**src/rtl/cnna_arith_pkg.sv**
```systemverilog
`default_nettype none
// ============================================================================
// Module   : cnna_arith_pkg
// Brief    : Shared arithmetic helpers: segment-width derivation for pipelined
//            adders and C_OUT-bit saturation limits.
// Revision : 1.0 - initial release
// ============================================================================
package cnna_arith_pkg;

  // Round val up to the next multiple of mult.
  function automatic int ceil_to_mult(input int val, input int mult);
    return ((val + mult - 1) / mult) * mult;
  endfunction

  // Internal operand width: widest operand, padded so it splits evenly.
  function automatic int calc_w(input int in1, input int in2, input int stages);
    return ceil_to_mult((in1 > in2) ? in1 : in2, stages);
  endfunction

  // Bits handled by each carry-chain stage.
  function automatic int calc_seg(input int in1, input int in2, input int stages);
    return calc_w(in1, in2, stages) / stages;
  endfunction

  // Largest representable w-bit value, returned in the low w bits.
  function automatic logic [64:0] sat_max(input int w, input bit sgn);
    return sgn ? ((65'd1 << (w - 1)) - 65'd1) : ((65'd1 << w) - 65'd1);
  endfunction

  // Smallest representable w-bit value, returned in the low w bits.
  function automatic logic [64:0] sat_min(input int w, input bit sgn);
    return sgn ? (65'd1 << (w - 1)) : 65'd0;
  endfunction

endpackage
`default_nettype wire

```
**src/rtl/adder_fit.sv**
```systemverilog
`default_nettype none
// ============================================================================
// Module   : adder_fit
// Brief    : Fits one lane's exact (C_W+1)-bit sum into C_OUT bits: extends
//            when wide enough, otherwise wraps (or saturates when
//            ADDER_PPN_SAT_EN is defined) and raises the overflow flag.
//            Purely combinational.
// Revision : 1.0 - initial release
// ============================================================================
module adder_fit
  import cnna_arith_pkg::*;
#(
  parameter int C_W      = 12,
  parameter int C_OUT    = 13,
  parameter int C_SIGNED = 0
) (
  input  logic [C_W:0]      sum,
  output logic [C_OUT-1:0]  dout,
  output logic              ovf
);

  if (C_OUT >= C_W + 1) begin : g_wide
    // Exact sum always fits; only extension is needed.
    if (C_SIGNED != 0) begin : g_sext
      assign dout = C_OUT'($signed(sum));
    end else begin : g_zext
      assign dout = C_OUT'(sum);
    end
    assign ovf = 1'b0;
  end else begin : g_narrow
    logic             fit_err;
    logic [C_OUT-1:0] wrap;

    assign wrap = sum[C_OUT-1:0];

    if (C_SIGNED != 0) begin : g_sgn
      // Everything from the result sign bit upward must be a pure sign run.
      logic [C_W-C_OUT+1:0] top;
      assign top     = sum[C_W:C_OUT-1];
      assign fit_err = ~((&top) | ~(|top));
    end else begin : g_uns
      assign fit_err = |sum[C_W:C_OUT];
    end

`ifdef ADDER_PPN_SAT_EN
    localparam logic [64:0] C_MAX = sat_max(C_OUT, C_SIGNED != 0);
    localparam logic [64:0] C_MIN = sat_min(C_OUT, C_SIGNED != 0);

    // Clamp toward the overflow direction; the sum's MSB gives its sign.
    always_comb begin
      dout = wrap;
      if (fit_err) begin
        dout = ((C_SIGNED != 0) && sum[C_W]) ? C_MIN[C_OUT-1:0] : C_MAX[C_OUT-1:0];
      end
    end
`else
    assign dout = wrap;
`endif

    assign ovf = fit_err;
  end

endmodule
`default_nettype wire

```
**src/rtl/adder_ppn.sv**
```systemverilog
`default_nettype none
// ============================================================================
// Module   : adder_ppn
// Brief    : Multi-lane adder with the carry chain split over C_STAGES
//            pipeline stages. Upper operand segments ride along the pipe,
//            finished lower sum segments accumulate, so every lane's exact
//            sum is aligned after C_STAGES advancing cycles.
//            Option macro: ADDER_PPN_SAT_EN (saturate instead of wrap).
// Revision : 1.0 - initial release
// ============================================================================
module adder_ppn
  import cnna_arith_pkg::*;
#(
  parameter int C_IN1    = 12,
  parameter int C_IN2    = 12,
  parameter int C_OUT    = 13,
  parameter int C_STAGES = 2,
  parameter int C_LANES  = 1,
  parameter int C_SIGNED = 0
) (
  input  logic                       I_clk,
  input  logic                       I_rst_n,
  input  logic                       I_ce,
  input  logic                       I_valid,
  input  logic [C_LANES*C_IN1-1:0]   I_a,
  input  logic [C_LANES*C_IN2-1:0]   I_b,
  output logic [C_LANES*C_OUT-1:0]   O_dout,
  output logic                       O_valid,
  output logic [C_LANES-1:0]         O_ovf
);

  localparam int C_W   = calc_w(C_IN1, C_IN2, C_STAGES);
  localparam int C_SEG = calc_seg(C_IN1, C_IN2, C_STAGES);

  logic [C_STAGES-1:0] v_q;
  logic                valid_out;

  // Valid travels alongside the data and is the only thing beats depend on.
  always_ff @(posedge I_clk or negedge I_rst_n) begin
    if (!I_rst_n) begin
      v_q <= '0;
    end else if (I_ce) begin
      v_q[0] <= I_valid;
      for (int j = 1; j < C_STAGES; j++) v_q[j] <= v_q[j-1];
    end
  end

  assign valid_out = v_q[C_STAGES-1];
  assign O_valid   = valid_out;

  for (genvar i = 0; i < C_LANES; i++) begin : g_lane
    logic [C_IN1-1:0] a_lane;
    logic [C_IN2-1:0] b_lane;
    logic [C_W-1:0]   a_ext;
    logic [C_W-1:0]   b_ext;
    logic [C_W:0]     sum_full;
    logic [C_OUT-1:0] fit_dout;
    logic             fit_ovf;

    assign a_lane = I_a[i*C_IN1 +: C_IN1];
    assign b_lane = I_b[i*C_IN2 +: C_IN2];

    if (C_SIGNED != 0) begin : g_sext
      assign a_ext = C_W'($signed(a_lane));
      assign b_ext = C_W'($signed(b_lane));
    end else begin : g_zext
      assign a_ext = C_W'(a_lane);
      assign b_ext = C_W'(b_lane);
    end

    for (genvar k = 0; k < C_STAGES; k++) begin : g_stage
      localparam int LO = k * C_SEG;   // sum bits already finished
      localparam int RW = C_W - LO;    // operand bits still to add

      logic [RW-1:0] a_in;
      logic [RW-1:0] b_in;
      logic          c_in;

      if (k == 0) begin : g_in0
        assign a_in = a_ext;
        assign b_in = b_ext;
        assign c_in = 1'b0;
      end else begin : g_inn
        assign a_in = g_stage[k-1].g_mid.a_q;
        assign b_in = g_stage[k-1].g_mid.b_q;
        assign c_in = g_stage[k-1].g_mid.c_q;
      end

      if (k < C_STAGES - 1) begin : g_mid
        logic [C_SEG:0]         seg;
        logic [RW-C_SEG-1:0]    a_q;
        logic [RW-C_SEG-1:0]    b_q;
        logic                   c_q;
        logic [LO+C_SEG-1:0]    s_q;

        // Lower segments are plain unsigned adds; sign only matters at the top.
        assign seg = {1'b0, a_in[C_SEG-1:0]} + {1'b0, b_in[C_SEG-1:0]}
                   + {{C_SEG{1'b0}}, c_in};

        // Forward carry and the not-yet-added upper operand bits.
        always_ff @(posedge I_clk or negedge I_rst_n) begin
          if (!I_rst_n) begin
            a_q <= '0;
            b_q <= '0;
            c_q <= 1'b0;
          end else if (I_ce) begin
            a_q <= a_in[RW-1:C_SEG];
            b_q <= b_in[RW-1:C_SEG];
            c_q <= seg[C_SEG];
          end
        end

        if (k == 0) begin : g_first
          // Start the partial sum with the lowest segment.
          always_ff @(posedge I_clk or negedge I_rst_n) begin
            if (!I_rst_n)  s_q <= '0;
            else if (I_ce) s_q <= seg[C_SEG-1:0];
          end
        end else begin : g_chain
          // Append this segment above the delayed lower segments.
          always_ff @(posedge I_clk or negedge I_rst_n) begin
            if (!I_rst_n)  s_q <= '0;
            else if (I_ce) s_q <= {seg[C_SEG-1:0], g_stage[k-1].g_mid.s_q};
          end
        end
      end else begin : g_top
        logic [C_SEG:0] top;
        logic [C_W:0]   s_q;

        // One extra bit on the top segment makes the whole sum exact.
        if (C_SIGNED != 0) begin : g_sgn
          assign top = {a_in[C_SEG-1], a_in} + {b_in[C_SEG-1], b_in}
                     + {{C_SEG{1'b0}}, c_in};
        end else begin : g_uns
          assign top = {1'b0, a_in} + {1'b0, b_in} + {{C_SEG{1'b0}}, c_in};
        end

        if (k == 0) begin : g_solo
          // Single stage: one registered adder.
          always_ff @(posedge I_clk or negedge I_rst_n) begin
            if (!I_rst_n)  s_q <= '0;
            else if (I_ce) s_q <= top;
          end
        end else begin : g_join
          // Final stage: top segment joins the aligned lower sum.
          always_ff @(posedge I_clk or negedge I_rst_n) begin
            if (!I_rst_n)  s_q <= '0;
            else if (I_ce) s_q <= {top, g_stage[k-1].g_mid.s_q};
          end
        end
      end
    end

    assign sum_full = g_stage[C_STAGES-1].g_top.s_q;

    adder_fit #(
      .C_W      (C_W),
      .C_OUT    (C_OUT),
      .C_SIGNED (C_SIGNED)
    ) u_fit (
      .sum  (sum_full),
      .dout (fit_dout),
      .ovf  (fit_ovf)
    );

    assign O_dout[i*C_OUT +: C_OUT] = valid_out ? fit_dout : '0;
    assign O_ovf[i]                 = valid_out & fit_ovf;
  end

endmodule
`default_nettype wire

```
**config.mk**
```make
export PLATFORM = asap7
export DESIGN_NAME = adder_ppn
export DESIGN_NICKNAME = d
export VERILOG_FILES = /design/src/rtl/cnna_arith_pkg.sv /design/src/rtl/adder_fit.sv /design/src/rtl/adder_ppn.sv
export SDC_FILE = /design/constraint.sdc
export NUM_CORES = 1
export LEC_CHECK = 0
export ABC_AREA = 1
export BUFFER_PORTS_ARGS = -buffer_cell BUFx2_ASAP7_75t_R
export CORE_MARGIN = 1.5
export CORE_UTILIZATION = 30
export CORNER = TC
export CTS_CLUSTER_SIZE = 24
export DETAILED_ROUTE_END_ITERATION = 7
export PLACE_DENSITY_LB_ADDON = 0.2
export SYNTH_ARGS = -nofsm -noshare
export SYNTH_HDL_FRONTEND = slang
export SYNTH_SLANG_ARGS = --single-unit
export TNS_END_PERCENT = 30
```
**constraint.sdc**
```tcl
# times in ps, capacitances in fF
create_clock -name I_clk -period 691 [get_ports I_clk]
set_clock_uncertainty 5 [all_clocks]
set_input_delay 138.2 -clock I_clk [delete_from_list [all_inputs] [get_ports I_clk]]
set_output_delay 138.2 -clock I_clk [all_outputs]
set_load 1 [all_outputs]
```
**asap7_excerpts/config.mk**
```make
# Excerpt of asap7/config.mk
# The design's config.mk overrides what is set with ?=.
export DONT_USE_CELLS          = *x1p*_ASAP7* *xp*_ASAP7*
export DONT_USE_CELLS          += SDF* ICG*
export MIN_ROUTING_LAYER       ?= M2
export MIN_CLK_ROUTING_LAYER   ?= M4
export MAX_ROUTING_LAYER       ?= M7
```
**asap7_excerpts/tech.lef**
```lef
# Excerpt of asap7/lef/asap7_tech_1x_201209.lef
LAYER M1
  TYPE ROUTING ;
  DIRECTION VERTICAL ;
  PITCH 0.036 ;
  WIDTH 0.018 ;
END M1
LAYER M2
  TYPE ROUTING ;
  DIRECTION HORIZONTAL ;
  WIDTH 0.018 ;
  PITCH 0.045 0.036 ;
END M2
LAYER M3
  TYPE ROUTING ;
  DIRECTION VERTICAL ;
  PITCH 0.036 ;
  WIDTH 0.018 ;
END M3
LAYER M4
  TYPE ROUTING ;
  DIRECTION HORIZONTAL ;
  PITCH 0.048 ;
  WIDTH 0.024 ;
END M4
LAYER M5
  TYPE ROUTING ;
  DIRECTION VERTICAL ;
  PITCH 0.048 ;
  WIDTH 0.024 ;
END M5
LAYER M6
  TYPE ROUTING ;
  DIRECTION HORIZONTAL ;
  PITCH 0.064 ;
  WIDTH 0.032 ;
END M6
LAYER M7
  TYPE ROUTING ;
  DIRECTION VERTICAL ;
  PITCH 0.064 ;
  WIDTH 0.032 ;
  TYPE ROUTING ;
  DIRECTION VERTICAL ;
END M7
# Excerpt of asap7/lef/asap7sc7p5t_28_R_1x_220121a.lef
SITE asap7sc7p5t
  CLASS CORE ;
  SIZE 0.054 BY 0.270 ;
END asap7sc7p5t
```
**asap7_excerpts/setRC.tcl**
```tcl
# Excerpt of asap7/setRC.tcl
# Resistance in kohm and capacitance in fF, per um of wire. Final timing uses extracted values instead.
set_layer_rc -layer M2 -resistance 4.62311E-02 -capacitance 1.84542E-01
set_layer_rc -layer M3 -resistance 3.63251E-02 -capacitance 1.53955E-01
set_layer_rc -layer M4 -resistance 2.03083E-02 -capacitance 1.89434E-01
set_layer_rc -layer M5 -resistance 1.93005E-02 -capacitance 1.71593E-01
set_layer_rc -layer M6 -resistance 1.18619E-02 -capacitance 1.76146E-01
set_layer_rc -layer M7 -resistance 1.25311E-02 -capacitance 1.47030E-01
set_wire_rc -signal -resistance 3.23151E-02 -capacitance 1.73323E-01
set_wire_rc -clock -resistance 5.13971E-02 -capacitance 1.44549E-01
```
**asap7_excerpts/cells.lib**
```liberty
/* An excerpt, not the whole library; the values are those that the flow read. Cells: for some kinds
   of gate, the type with the most instances after synthesis of the first run. Some cells of the
   worst setup path after layout of the first run are included. Delay tables are given for some arcs
   of that path. Where several tables fit an arc's edges, the slowest sets its delay; tables that
   set no delay on this path are left out. Further tables are examples, with their first few index
   points only. All files have the units and conditions of the first. Everything else is left out.
   */
/* asap7/lib/NLDM/asap7sc7p5t_AO_RVT_TT_nldm_211120.lib.gz */
library (asap7sc7p5t_AO_RVT_TT_nldm_211120) {
  delay_model : table_lookup;
  capacitive_load_unit (1,ff);
  leakage_power_unit : "1pW";
  time_unit : "1ps";
  voltage_unit : "1V";
  nom_temperature : 25;
  nom_voltage : 0.7;
  operating_conditions (PVT_0P7V_25C) {
    process : 1;
    temperature : 25;
    voltage : 0.7;
  }
  lu_table_template (delay_template_7x7_x1) {
    variable_1 : input_net_transition;
    variable_2 : total_output_net_capacitance;
  }
  cell (AO21x1_ASAP7_75t_R) {
    area : 0.08748;
    leakage_power () {
      value : 121.333;
    }
    pin (Y) {
      direction : output;
      function : "(A1 * A2) + (B)";
    }
    pin (A1) {
      direction : input;
      capacitance : 0.556025;
    }
    pin (A2) {
      direction : input;
      capacitance : 0.57002;
    }
    pin (B) {
      direction : input;
      capacitance : 0.570737;
    }
  }
  cell (AOI21x1_ASAP7_75t_R) {
    area : 0.11664;
    pin (Y) {
      direction : output;
      function : "(!A1 * !B) + (!A2 * !B)";
      timing () {
        related_pin : "B";
        timing_sense : negative_unate;
        timing_type : combinational;
        when : "(A1 * !A2)";
        cell_rise (delay_template_7x7_x1) {
          index_1 ("5, 10, 20, 40, 80, 160, 320");
          index_2 ("0.36, 0.72, 1.44, 2.88, 5.76, 11.52, 23.04");
          values ( \
            "8.80199, 10.2761, 13.1697, 18.8431, 30.0584, 52.3643, 96.8933", \
            "10.3047, 11.7541, 14.7002, 20.4118, 31.6265, 53.9589, 98.4339", \
            "13.0771, 14.8806, 17.9231, 23.5692, 34.8207, 57.2122, 101.641", \
            "16.8376, 19.17, 23.2923, 30.0869, 41.5055, 63.7484, 108.211", \
            "21.7051, 24.8988, 30.3837, 39.5375, 54.1464, 77.5279, 121.396", \
            "28.1571, 32.4026, 39.7459, 52.1511, 71.3536, 102.296, 149.052", \
            "36.7224, 42.3474, 52.0501, 68.4358, 94.4841, 135.466, 197.9" \
          );
        }
      }
    }
    pin (A1) {
      direction : input;
      capacitance : 1.11252;
    }
    pin (A2) {
      direction : input;
      capacitance : 0.963289;
    }
    pin (B) {
      direction : input;
      capacitance : 1.13437;
    }
  }
}
/* asap7/lib/NLDM/asap7sc7p5t_INVBUF_RVT_TT_nldm_220122.lib.gz */
library (asap7sc7p5t_INVBUF_RVT_TT_nldm_211120) {
  lu_table_template (delay_template_7x7_x1) {
    variable_1 : input_net_transition;
    variable_2 : total_output_net_capacitance;
  }
  cell (BUFx2_ASAP7_75t_R) {
    area : 0.0729;
    pin (Y) {
      direction : output;
      function : "A";
      timing () {
        related_pin : "A";
        timing_sense : positive_unate;
        timing_type : combinational;
        cell_rise (delay_template_7x7_x1) {
          index_1 ("5, 10, 20, 40, 80, 160, 320");
          index_2 ("1.44, 2.88, 5.76, 11.52, 23.04, 46.08, 92.16");
          values ( \
            "17.1391, 20.4947, 26.5415, 38.1179, 60.9729, 106.576, 197.685", \
            "18.9382, 22.2233, 28.3809, 39.8884, 62.7182, 108.327, 199.436", \
            "22.2077, 25.515, 31.5351, 43.0399, 65.9169, 111.526, 202.637", \
            "27.6291, 31.04, 37.1229, 48.6769, 71.4952, 117.088, 208.215", \
            "34.9755, 38.488, 44.615, 56.2311, 79.1033, 124.755, 215.846", \
            "44.65, 48.4698, 54.6971, 66.3408, 89.2373, 135.164, 226.117", \
            "56.8816, 61.3067, 67.9985, 79.7046, 102.412, 148.057, 239.265" \
          );
        }
      }
    }
    pin (A) {
      direction : input;
      capacitance : 0.534279;
    }
  }
}
/* asap7/lib/NLDM/asap7sc7p5t_SEQ_RVT_TT_nldm_220123.lib */
library (asap7sc7p5t_SEQ_RVT_TT_nldm_220123) {
  power_lut_template (passive_power_template_7x1) {
    variable_1 : input_transition_time;
  }
  cell (DFFASRHQNx1_ASAP7_75t_R) {
    area : 0.37908;
    leakage_power () {
      value : 288.555;
    }
    pin (QN) {
      direction : output;
      function : "IQN";
    }
    pin (CLK) {
      direction : input;
      capacitance : 0.462899;
      internal_power () {
        when : "(!D * !RESETN * !SETN * !QN)";
        rise_power (passive_power_template_7x1) {
          index_1 ("5, 10");
          values ( \
            "0.267014, 0.264108" \
          );
        }
      }
    }
    pin (D) {
      direction : input;
      capacitance : 0.561679;
    }
    pin (RESETN) {
      direction : input;
      capacitance : 0.73979;
    }
    pin (SETN) {
      direction : input;
      capacitance : 1.07945;
    }
    ff (IQN,IQNN) {
      clear : "!SETN";
      clocked_on : "CLK";
      next_state : "!D";
      preset : "!RESETN";
    }
  }
}
/* asap7/lib/NLDM/asap7sc7p5t_SIMPLE_RVT_TT_nldm_211120.lib.gz */
library (asap7sc7p5t_SIMPLE_RVT_TT_nldm_211120) {
  lu_table_template (delay_template_7x7_x1) {
    variable_1 : input_net_transition;
    variable_2 : total_output_net_capacitance;
  }
  cell (AND2x2_ASAP7_75t_R) {
    area : 0.08748;
    pin (Y) {
      direction : output;
      function : "(A * B)";
      timing () {
        related_pin : "B";
        timing_sense : positive_unate;
        timing_type : combinational;
        cell_fall (delay_template_7x7_x1) {
          index_1 ("5, 10, 20, 40, 80, 160, 320");
          index_2 ("1.44, 2.88, 5.76, 11.52, 23.04, 46.08, 92.16");
          values ( \
            "19.0076, 22.1021, 27.4, 37.0981, 55.9564, 93.4625, 168.359", \
            "20.6979, 23.8095, 29.1045, 38.8141, 57.6798, 95.1968, 170.106", \
            "24.3725, 27.4639, 32.7735, 42.4365, 61.305, 98.8263, 173.737", \
            "30.8326, 34.0313, 39.3245, 49.0644, 67.8802, 105.382, 180.273", \
            "39.9316, 43.3393, 48.9381, 58.8166, 77.7734, 115.191, 190.062", \
            "52.7046, 56.5145, 62.5248, 72.6568, 91.5942, 129.17, 203.843", \
            "70.514, 74.9035, 81.5415, 92.181, 111.274, 148.692, 223.792" \
          );
        }
      }
    }
    pin (A) {
      direction : input;
      capacitance : 0.483326;
    }
    pin (B) {
      direction : input;
      capacitance : 0.526322;
    }
  }
  cell (NOR2x1_ASAP7_75t_R) {
    area : 0.08748;
    leakage_power () {
      value : 82.0628;
    }
    pin (Y) {
      direction : output;
      function : "(!A * !B)";
    }
    pin (A) {
      direction : input;
      capacitance : 1.00136;
    }
    pin (B) {
      direction : input;
      capacitance : 1.01718;
    }
  }
}
```
Use of the excerpt's cells after synthesis of the first run --
Cells by type:
- NOR2x1 | count 43, area 3.762 µm²
- DFFASRHQNx1 | count 34, area 12.889 µm²
- AO21x1 | count 22, area 1.925 µm²
- AND2x2 | count 15, area 1.312 µm²
- AOI21x1 | count 13, area 1.516 µm²
- BUFx2 | count 7, area 0.510 µm²
- other types (18) | count 63, area 6.634 µm²
- all cells | count 197, area 28.548 µm²

Cell delays on the worst setup path of the routed design of the first run --
Loads are pin plus wire capacitance. Wire resistance can move a delay away from a plain table lookup.
Start of the path: path type input to register, arrival at the input port 138.2 ps
Arc by arc:
- BUFx2 | pins A->Y, transitions rise->rise, wire delay to the input 0.0 ps, slew at the input 0.1 ps, fanout 54, output load 47.27 fF, arc delay 89.0 ps, output arrival 227.2 ps
- INVx1 | pins A->Y, transitions rise->fall, wire delay to the input 30.1 ps, slew at the input 250.1 ps, fanout 15, output load 15.50 fF, arc delay 124.7 ps, output arrival 382.0 ps
- AND2x2 | pins B->Y, transitions fall->fall, wire delay to the input 7.0 ps, slew at the input 168.3 ps, fanout 1, output load 1.33 fF, arc delay 53.3 ps, output arrival 442.4 ps
- AOI21x1 | pins B->Y, transitions fall->rise, wire delay to the input 0.2 ps, slew at the input 15.1 ps, fanout 1, output load 0.63 fF, arc delay 13.0 ps, output arrival 455.5 ps
End of the path: data arrival time 455.5 ps, required time 718.4 ps, slack 262.9 ps

==> results of run 1 <==
-- final timing paths --
path | startpoint | to | slack, ps
max | I_ce | g_lane[0].g_stage[1].g_top.s_q[12] | 263
min | g_lane[0].g_stage[0].g_mid.s_q[3] | g_lane[0].g_stage[0].g_mid.s_q[3] | 51
max reg2reg | g_lane[0].g_stage[0].g_mid.c_q | g_lane[0].g_stage[1].g_top.s_q[10] | 388
min reg2reg | g_lane[0].g_stage[0].g_mid.s_q[3] | g_lane[0].g_stage[0].g_mid.s_q[3] | 51
max in group asynchronous | I_rst_n | g_lane[0].g_stage[1].g_top.s_q[1] | 542
min in group asynchronous | I_rst_n | g_lane[0].g_stage[1].g_top.s_q[9] | 105
-- logic make-up after synthesis --
kind of cell,count (synthesis)
XOR/XNOR,11
AND/OR/NAND/NOR,71
AO/OA/AOI/OAI,48
other,2
adder cells (fa/ha/maj),5
flip-flops,34
buffers and inverters,26
-- stage by stage --
step	instance area, um^2	cells
final	34.9	339
after global routing	34.9	339
after CTS	34.9	339
after detailed placement	34.3	332
after global placement	34.3	332
after floorplan	30.0	230
-- layer usage --
metal  vias up  part of all wire [%]  GRT usage [%]
M5           0                   7.0           2.19
M4          27                   8.1           1.77
M7           -                     0              0
M3          75                    42           6.46
M1         715                     -              -
M6           0                     0              0
M2         971                    43           8.84
-- registers in the layout, indices dropped and copies added, names as in the netlist --
signal	flops
g_lane.g_stage.g_mid.b_q	6
g_lane.g_stage.g_top.s_q	13
v_q	2
g_lane.g_stage.g_mid.c_q	1
g_lane.g_stage.g_mid.a_q	6
g_lane.g_stage.g_mid.s_q	6
-- cells in the final DEF, fill, tap and decap left out, types with 6 or more instances in the layout --
master        n
AND2x2       15
AO21x1       22
AOI21x1      13
BUFx2        46
DFFASRHQNx1  34
INVx1        17
NAND2x1       6
NOR2x1       43
OAI21x1       6
TIEHIx1      34
XOR2x2        6
-- cell type report --
class	instances	area (um^2)	area share (%)
clock buffer	6	0.539	1.54
timing repair buffer	41	2.99	8.55
tie	35	1.53	4.38
sequential	34	12.9	36.9
multi-input combinational	135	14.1	40.5
clock inverter	1	0.0729	0.209
inverter	17	0.744	2.13
tap	70	2.04	5.84
-- power breakdown --
part           switching (W)  leakage (nW)  internal (W)
clock network      0.0000191         0.657     0.0000128
registers         0.00000899          5.99     0.0000587
logic              0.0000224          13.7     0.0000235
==> summary.txt, run 1 <==
Critical path
  – Buf/Inv on CP: 2
  – CP Class: input port to register
  – Worst path cell trace: BUFx2, INVx1, AND2x2, AOI21x1
  – Worst path slowest cell: INVx1
  – CP endpoint kind: register
  – Stages on worst setup path: 4
  – Critical path fanouts, max: 54
  – Startpoint Class: input port
  – CP peak stage delay: 125 ps
  – Critical path arrival: 456 ps
  – CP top delay family: buffers and inverters
  – Reg2reg path depth: 9
  – CP Data Required Time: 718 ps

Global routing
  – Vias in the first global route: 1728
  – First-pass GRT wire length: 817 um
  – Overflow after GRT: 0
  – Global-route usage over all layers: 3.86%
  – Largest net degree at the start of global routing: 55

Yosys
  – Yosys cell types: 24
  – Post-synthesis simple-gate area fraction: 22.4%
  – Share of the synthesized area in the top cell type: 45.1%
  – Synth top area cells: DFFASRHQNx1 (45%), NOR2x1 (13%), AO21x1 (6.7%), AOI21x1 (5.3%), AND2x2 (4.6%)
  – Synth Instances: 197
  – #FFs+latches synth: 34
  – Most common cell in the synthesized netlist: NOR2x1
  – Avg Inst Size Synth: roughly 0.14 um^2
  – Xor-xnor portion of the synthesized cell area: between 6 and 7%
  – Yosys warning count: 1
  – Predominant post-synthesis flop cell: DFFASRHQNx1
  – Adder-cell share of the synthesized area: 3.32%
  – Ys async rst share: 100%
  – Post-synthesis compound-gate area fraction: about 18%
  – Area of the mapped netlist: 28.5 um^2
  – Area leader, netlist: DFFASRHQNx1
  – Main combinational cell family by area after synthesis: simple AND/OR/NAND/NOR gates
  – Top cells by instance count after synthesis: NOR2x1 (43), DFFASRHQNx1 (34), AO21x1 (22), INVx1 (17), AND2x2 (15)
  – Share of the yosys chip area belonging to registers: 45.1%

Min path
  – Hold path cells: 1
  – Hold crit path type: register to register

Routing
  – Vias/cell: 5.27
  – Post-route ant nets: 0
  – Pre-antenna DRT Iters: 3
  – DRC viols: 0
  – M4 wire length: around 39 um
  – 1st-iter DRT viols: 68
  – Total number of vias: 1788
  – M2 wire length: just over 200 um
  – Routed WL per cell: around 1.4 um
  – WL M3: between 200 and 250 um
  – Drt total wl: 483 um

Placement
  – Hpwl dp: 365 um
  – Gpl congestion: 0.510
  – Port Buffers: 41
  – Pre-CTS setup slack: 221 ps

Timing
  – Slew HR: 20.6%
  – Final Setup Violations: 0
  – Least-Margin Pin Slew: 254 ps
  – Fin Hold WS: 51.0 ps
  – Post-layout worst setup margin: between 200 and 300 ps
  – Setup TNS: 0 ps
  – Fin. max-slew vios: 0
  – Unrepaired setup endpoints after global routing: false
  – Final min period: 428 ps
  – Final count of hold timing violations: 0
  – Fmax: 2.34 GHz
  – Final worst path period share: 62.0%

Floorplanning
  – Starting Density: 31.1%
  – DIE AREA: 163 um^2
  – I/O pins: 43
  – DIE HEIGHT: 12.8 um
  – Chip width: 12.8 um
  – Rows: 35
  – Core box area: 91.9 um^2

Clock tree
  – CTS Hold Bufs: 0
  – Worst-Skew Late Latency: 51 ps
  – Reg clk slew, reported paths: between 30 and 40 ps
  – Setup bufs post-CTS: 0
  – Cts bufs inserted: 5
  – CTS root buf: BUFx2
  – Htree depth: 2
  – Post-CTS Resized: 0
  – CTS tree: built
  – # clock sinks: 34
  – Maximum clock path buffer count: 2

Cells and area
  – Area Growth Syn to Fin: 22.4%
  – Share of layout cells above drive strength 1: 31.2%
  – Fillers: 518
  – Fin nets: 301
  – ANT cells: 0
  – Final Util: 38.0%

Power and ir drop
  – Max VDD drop: 0.990 mV
  – Power per cell area: 4160 mW/mm^2
  – Static Leak: 20.4 nW
  – Pwr Total: 0.000145 W

Job
  – Number of max-cap violations: 0

Outcome
  – Status: complete, no violations
No activity file was read; power rests on OpenSTA's default activity.
==> inputs of run 2 (changes only) <==
- clock period: 691 -> 420 ps (I/O delays scaled with it)
==> run 2 against run 1 <==
Compared with the run above:
- register-to-register slack got worse by 270 ps
- power increased by 73%
- design area is 0.88% higher
- worst setup slack got worse by 180 ps
- hold slack lost 12 ps
- sequential cell count stayed put
- global-route usage hardly changed
- critical path depth decreased by 2
- critical endpoint is now O_dout[9]
- die area stayed put
- cell count is 0.59% higher
- largest power group unchanged
- wire length increased by 1.0%
- count of clock-buffer cells in the layout up 1
==> summary.txt, run 2 (synthesis gave the netlist of run 1 again) <==
Power and ir drop
  – Logic pwr share: 30.0% (-1.5 points)
  – Internal power: 0.000166 W (+75%)
  – Static Leak: 20.8 nW (+2.1%)
  – Net Sw Frac: 34.0% (-0.67 points)
  – Clock power frac: 25.8% (+3.8 points)
  – Power per cell area: 7130 mW/mm^2 (+71%)
  – Max VDD drop: 1.41 mV (+42%)
  – Seq pwr share: 44.2% (-2.3 points)
  – Switching power: 0.0000856 W (+70%)

Global routing
  – Global-route usage over all layers: 3.84% (-0.021 points)
  – Largest net degree at the start of global routing: 38 (-31%)
  – Vias in the first global route: 1713 (-0.87%)
  – First-pass GRT wire length: 817 um (unchanged)
  – Overflow after GRT: 0 (unchanged)

Placement
  – Placement Cell Area: 34.4 um^2 (+0.25%)
  – Gpl congestion: 0.518 (+1.5%)
  – Placed Cells: 333 (+0.30%)
  – Hpwl dp: 382 um (+4.7%)
  – Port Buffers: 41 (unchanged)
  – Pre-CTS setup slack: 122 ps (-99.5 ps)

Routing
  – DRC viols: 0 (unchanged)
  – Pre-antenna DRT Iters: 4 (+1)
  – Drt total wl: 488 um (+1.0%)
  – Routed WL per cell: 1.43 um (+0.44%)
  – M2 wire length: 216 um (+4.3%)
  – Post-route ant nets: 0 (unchanged)
  – Vias/cell: 5.23 (-0.75%)
  – 1st-iter DRT viols: 51 (-25%)
  – M4 wire length: 35 um (-10%)
  – Total number of vias: 1785 (-0.17%)
  – Highest metal layer with signal wires: M5
  – WL M3: 207 um (+3.0%)

Clock tree
  – Cts bufs inserted: 5 (unchanged)
  – CTS root buf: BUFx2
  – Worst-Skew Late Latency: 53 ps (+2 ps)
  – Setup bufs post-CTS: 0 (unchanged)
  – Htree depth: 2 (unchanged)
  – CTS tree: built
  – Maximum clock path buffer count: 2 (unchanged)
  – Post-CTS Resized: 0 (unchanged)
  – # clock sinks: 34 (unchanged)
  – CTS Hold Bufs: 0 (unchanged)
  – Reg clk slew, reported paths: 33 ps (about the same)

Timing
  – Fmax: 3.01 GHz
  – Final worst path period share: 79.1%
  – Final count of hold timing violations: 0 (unchanged)
  – Final Setup Violations: 0 (unchanged)
  – Fin. max-slew vios: 0 (unchanged)
  – Unrepaired setup endpoints after global routing: false
  – Slew HR: 51.8% (+31 points)
  – Final min period: 332 ps
  – Post-layout worst setup margin: 87.7 ps (-175 ps)
  – Least-Margin Pin Slew: 154 ps (-99.8 ps)
  – Setup TNS: 0 ps (unchanged)

Cells and area
  – Most frequent cells in the layout: BUFx2 (46), NOR2x1 (43), DFFASRHQNx1 (34), TIEHIx1 (34), AO21x1 (22)
  – Max FFs per register: 13 (unchanged)
  – Most common cell after layout, fill and taps aside: BUFx2
  – Most flop-heavy register: g_lane.g_stage.g_top.s_q
  – Non-filler cells, final: 341 (+0.59%)
  – Share of layout cells above drive strength 1: 31.7% (+0.51 points)
  – ANT cells: 0 (unchanged)
  – Fin nets: 302 (+0.33%)
  – Area Growth Syn to Fin: 23.5%
  – Design area: 35.3 um^2 (+0.88%)

Floorplanning
  – DIE AREA: 163 um^2 (unchanged)
  – Rows: 35 (unchanged)
  – Core box area: 91.9 um^2 (unchanged)
  – I/O pins: 43 (unchanged)
  – Chip width: 12.8 um (unchanged)
  – DIE HEIGHT: 12.8 um (unchanged)
  – Starting Density: 31.1% (unchanged)

Outcome
  – Status: complete, no violations

Min path
  – Hold crit path type: input port to register

Critical path
  – Critical path fanouts, max: 14 (-74%)
  – Critical path arrival: 243 ps (-212 ps)
  – CP endpoint kind: output pin
  – CP Data Required Time: 331 ps (-387 ps)
  – Startpoint Class: register
  – CP Class: register to output pin

Job
  – Number of max-cap violations: 0 (unchanged)
[run 2: power groups by stage]
stage	sequential (W)	combinational [W]	clock, W
finish	0.000111	0.0000755	0.0000648
global route	0.000113	0.0000805	0.0000688
CTS	0.000112	0.0000765	0.0000655
detailed placement	0.000114	0.0000763	0
global placement	0.000114	0.0000761	0
floorplan	0.000111	0.0000616	0
[run 2: critical path: stages (launching register included)]
cell	delay [ps]
DFFASRHQNx1	125
NOR2x1	32
BUFx2	27
[run 2: layout make-up]
cell class              count  area, um^2
well taps                  70        2.04
flip-flops and latches     34        12.9
clock buffers               7       0.744
multi-input cells         135        14.1
repair buffers             42        3.08
fillers                   512        56.6
tie cells                  35        1.53
inverters                  17       0.744
clock inverters             1      0.0875
[run 2: path summary, 6_finish.rpt]
check                                                   from  slack (ps)                                  to  cells past startpoint
min in group asynchronous                            I_rst_n          47   g_lane[0].g_stage[1].g_top.s_q[9]                      1
max reg2reg                g_lane[0].g_stage[0].g_mid.b_q[0]         120  g_lane[0].g_stage[1].g_top.s_q[10]                      9
min reg2reg                g_lane[0].g_stage[0].g_mid.s_q[3]          51   g_lane[0].g_stage[0].g_mid.s_q[3]                      1
max                                                   v_q[1]          88                           O_dout[9]                      2
max in group asynchronous                            I_rst_n         328   g_lane[0].g_stage[0].g_mid.a_q[0]                      1
min                                                  I_valid          39                              v_q[0]                      2
[run 2: metrics by stage]
step	utilization, %	hold WS [ps]	power [W]
after CTS	38.4	38.1	0.000254
final	38.4	39.1	0.000252
after global routing	38.4	33.9	0.000262
after floorplan	-	50.2	0.000173
after detailed placement	37.5	52.6	0.000190
after global placement	37.5	52.5	0.000190
[run 2: routing by layer]
layer,up-vias,GRT usage [%]
M1,718,-
M2,961,9.14
M3,78,6.48
M4,28,1.67
M5,0,1.79
M6,0,0
M7,-,0
==> inputs of run 3 (changes only) <==
- clock period: 420 -> 330 ps (I/O delays scaled with it)
==> run 3 against run 2 <==
Compared with the run above:
- wire length shrank 1.6%
- cell count grew 0.59%
- register-to-register slack lost 88 ps
- combinational power grew 31%
- non-clock buffer count grew 2
- power grew 20%
- hold slack lost 17 ps
- sequential cell count is the same
- worst setup slack lost 57 ps
- critical path depth grew 7
- critical path type is now register to register
- critical endpoint is now g_lane[0].g_stage[1].g_top.s_q[10]
- highest routed layer unchanged
==> summary.txt, run 3 (synthesis gave the netlist of run 1 again) <==
Critical path
  – CP top delay family: adder cells
  – Reg2reg path depth: 9 (unchanged)
  – Worst path cell trace: INVx1, FAx1, INVx1, FAx1, INVx1, NAND2x2, AOI22x1, AND2x4, OAI21x1
  – Critical path arrival: 327 ps (+84 ps)
  – Crit Reg-Reg Endpoint: g_lane[0].g_stage[1].g_top.s_q[10]
  – CP peak stage delay: 66 ps (-59 ps)
  – R2R setup slack: 31 ps (-88 ps)
  – CP Class: register to register
  – Buf/Inv on CP: 3 (+2)
  – Worst path slowest cell: DFFASRHQNx1
  – Stages on worst setup path: 9 (+7)
  – CP Data Required Time: 358 ps (+27 ps)
  – CP endpoint kind: register
  – Critical path fanouts, max: 3 (-11)
  – R2R Path Start: g_lane[0].g_stage[0].g_mid.b_q[0]
  – Crit path top cell by count: INVx1
  – Startpoint Class: register

Global routing
  – Overflow after GRT: 0 (unchanged)
  – Vias in the first global route: 1773 (+3.5%)
  – Global-route usage over all layers: 3.87% (+0.030 points)
  – First-pass GRT wire length: 820 um (+0.37%)
  – Largest net degree at the start of global routing: 38 (unchanged)

Timing
  – Final Setup Violations: 0 (unchanged)
  – Setup TNS: 0 ps (unchanged)
  – Final min period: between 200 and 300 ps
  – Fin. max-slew vios: 0 (unchanged)
  – Slew HR: 52.6% (+0.80 points)
  – Unrepaired setup endpoints after global routing: false
  – Final count of hold timing violations: 0 (unchanged)
  – Least-Margin Pin Slew: 152 ps (-2.57 ps)
  – Final worst path period share: 90.6%
  – Fmax: between 3 and 4 GHz

Cells and area
  – Final Util: 38.4% (about the same)
  – Max FFs per register: 13 (unchanged)
  – ANT cells: 0 (unchanged)
  – Most flop-heavy register: g_lane.g_stage.g_top.s_q
  – Fin nets: 304 (+0.66%)
  – Fillers: 506 (-1.2%)
  – Share of layout cells above drive strength 1: 32.2% (+0.50 points)
  – Most common cell after layout, fill and taps aside: BUFx2
  – Area Growth Syn to Fin: 23.4% (about the same)
  – Most frequent cells in the layout: BUFx2 (48), NOR2x1 (43), DFFASRHQNx1 (34), TIEHIx1 (34), AO21x1 (22)

Floorplanning
  – Core box area: 91.9 um^2 (unchanged)
  – Rows: 35 (unchanged)
  – I/O pins: 43 (unchanged)
  – DIE HEIGHT: 12.8 um (unchanged)
  – Starting Density: 31.1% (unchanged)
  – DIE AREA: 163 um^2 (unchanged)
  – Chip width: 12.8 um (unchanged)

Clock tree
  – Cts bufs inserted: 5 (unchanged)
  – CTS Hold Bufs: 0 (unchanged)
  – Htree depth: 2 (unchanged)
  – Worst-Skew Late Latency: 52 ps (about the same)
  – Maximum clock path buffer count: 2 (unchanged)
  – CTS tree: built
  – Post-CTS Resized: 0 (unchanged)
  – CTS root buf: BUFx2
  – Setup bufs post-CTS: 0 (unchanged)
  – Reg clk slew, reported paths: 33 ps (about the same)
  – # clock sinks: 34 (unchanged)

Min path
  – Hold path cells: 2 (unchanged)
  – Hold crit path type: input port to register
  – Worst hold endpoint: g_lane[0].g_stage[0].g_mid.b_q[5]
  – Hold wc startpoint: I_b[11]

Routing
  – Drt total wl: 480 um (-1.6%)
  – Total number of vias: 1753 (-1.8%)
  – 1st-iter DRT viols: 12 (-76%)
  – Routed WL per cell: 1.40 um (-2.2%)
  – Vias/cell: 5.11 (-2.4%)
  – Post-route ant nets: 0 (unchanged)
  – DRC viols: 0 (unchanged)
  – Pre-antenna DRT Iters: 3 (-1)

Placement
  – Hpwl dp: 375 um (-1.8%)
  – Port Buffers: 41 (unchanged)
  – Gpl congestion: 0.512 (-1.2%)

Job
  – Number of max-cap violations: 0 (unchanged)

Power and ir drop
  – Power per cell area: 8550 mW/mm^2 (+20%)
  – Static Leak: 20.7 nW (-0.56%)
  – Max VDD drop: 1.82 mV (+30%)

Outcome
  – Status: complete, no violations
run 3: cell types whose count changed in the layout (fill, tap and decap cells not counted), sizes merged:
| cell | delta |
|---|---|
| BUF | +2 |
run 3: power breakdown:
group	internal, W	switching, W	total [W]
Clock	0.0000226	0.0000405	0.0000631
Sequential	0.000123	0.0000162	0.000139
Combinational	0.0000495	0.0000496	0.0000991
Total	0.000195	0.000106	0.000301
run 3: worst register-to-register path: cells and delay by family, from the launching register on:
family	cells	stage delay, ps
fa+ha+maj	2	68
flops	1	66
buf+inv	3	64
simple gates	2	47
compound gates	2	31
run 3: worst max-delay path by stage:
stage                                                  from                                  to  slack (ps)
after floorplan           g_lane[0].g_stage[0].g_mid.b_q[0]  g_lane[0].g_stage[1].g_top.s_q[10]          45
after global placement    g_lane[0].g_stage[0].g_mid.b_q[0]  g_lane[0].g_stage[1].g_top.s_q[10]          37
after detailed placement  g_lane[0].g_stage[0].g_mid.b_q[0]  g_lane[0].g_stage[1].g_top.s_q[10]          32
after CTS                 g_lane[0].g_stage[0].g_mid.b_q[0]  g_lane[0].g_stage[1].g_top.s_q[10]          27
after global routing      g_lane[0].g_stage[0].g_mid.b_q[0]  g_lane[0].g_stage[1].g_top.s_q[10]          15
final                     g_lane[0].g_stage[0].g_mid.b_q[0]  g_lane[0].g_stage[1].g_top.s_q[10]          31
run 3: metal layers:
metal	global-route usage (%)	up-vias	wire, um
M1	-	721	-
M2	8.99	940	214
M3	6.40	65	199
M4	1.72	27	33
M5	2.19	0	33
M6	0	0	0
M7	0	-	0
run 3: area by class of cell:
class                      instances  area, um^2  share of cell area [%]
tap                               70        2.04                    5.79
multi-input combinational        135        14.1                    40.1
timing repair buffer              44        3.31                    9.39
clock inverter                     1      0.0729                   0.207
inverter                          17       0.744                    2.11
tie                               35        1.53                    4.34
clock buffer                       7       0.510                    1.45
sequential                        34        12.9                    36.6
run 3: through the flow:
step	total power, W	cell area (um^2)	worst slack, ps	hold WS (ps)	std cells
2_1_floorplan	0.000220	30.0	44.8	39.8	230
3_3_place_gp	0.000243	34.7	36.7	52.3	335
3_5_place_dp	0.000243	34.7	32.0	52.8	335
4_1_cts	0.000305	35.2	27.2	19.7	343
5_1_grt	0.000315	35.2	15.0	16.0	343
6_report	0.000301	35.2	31.1	22.4	343
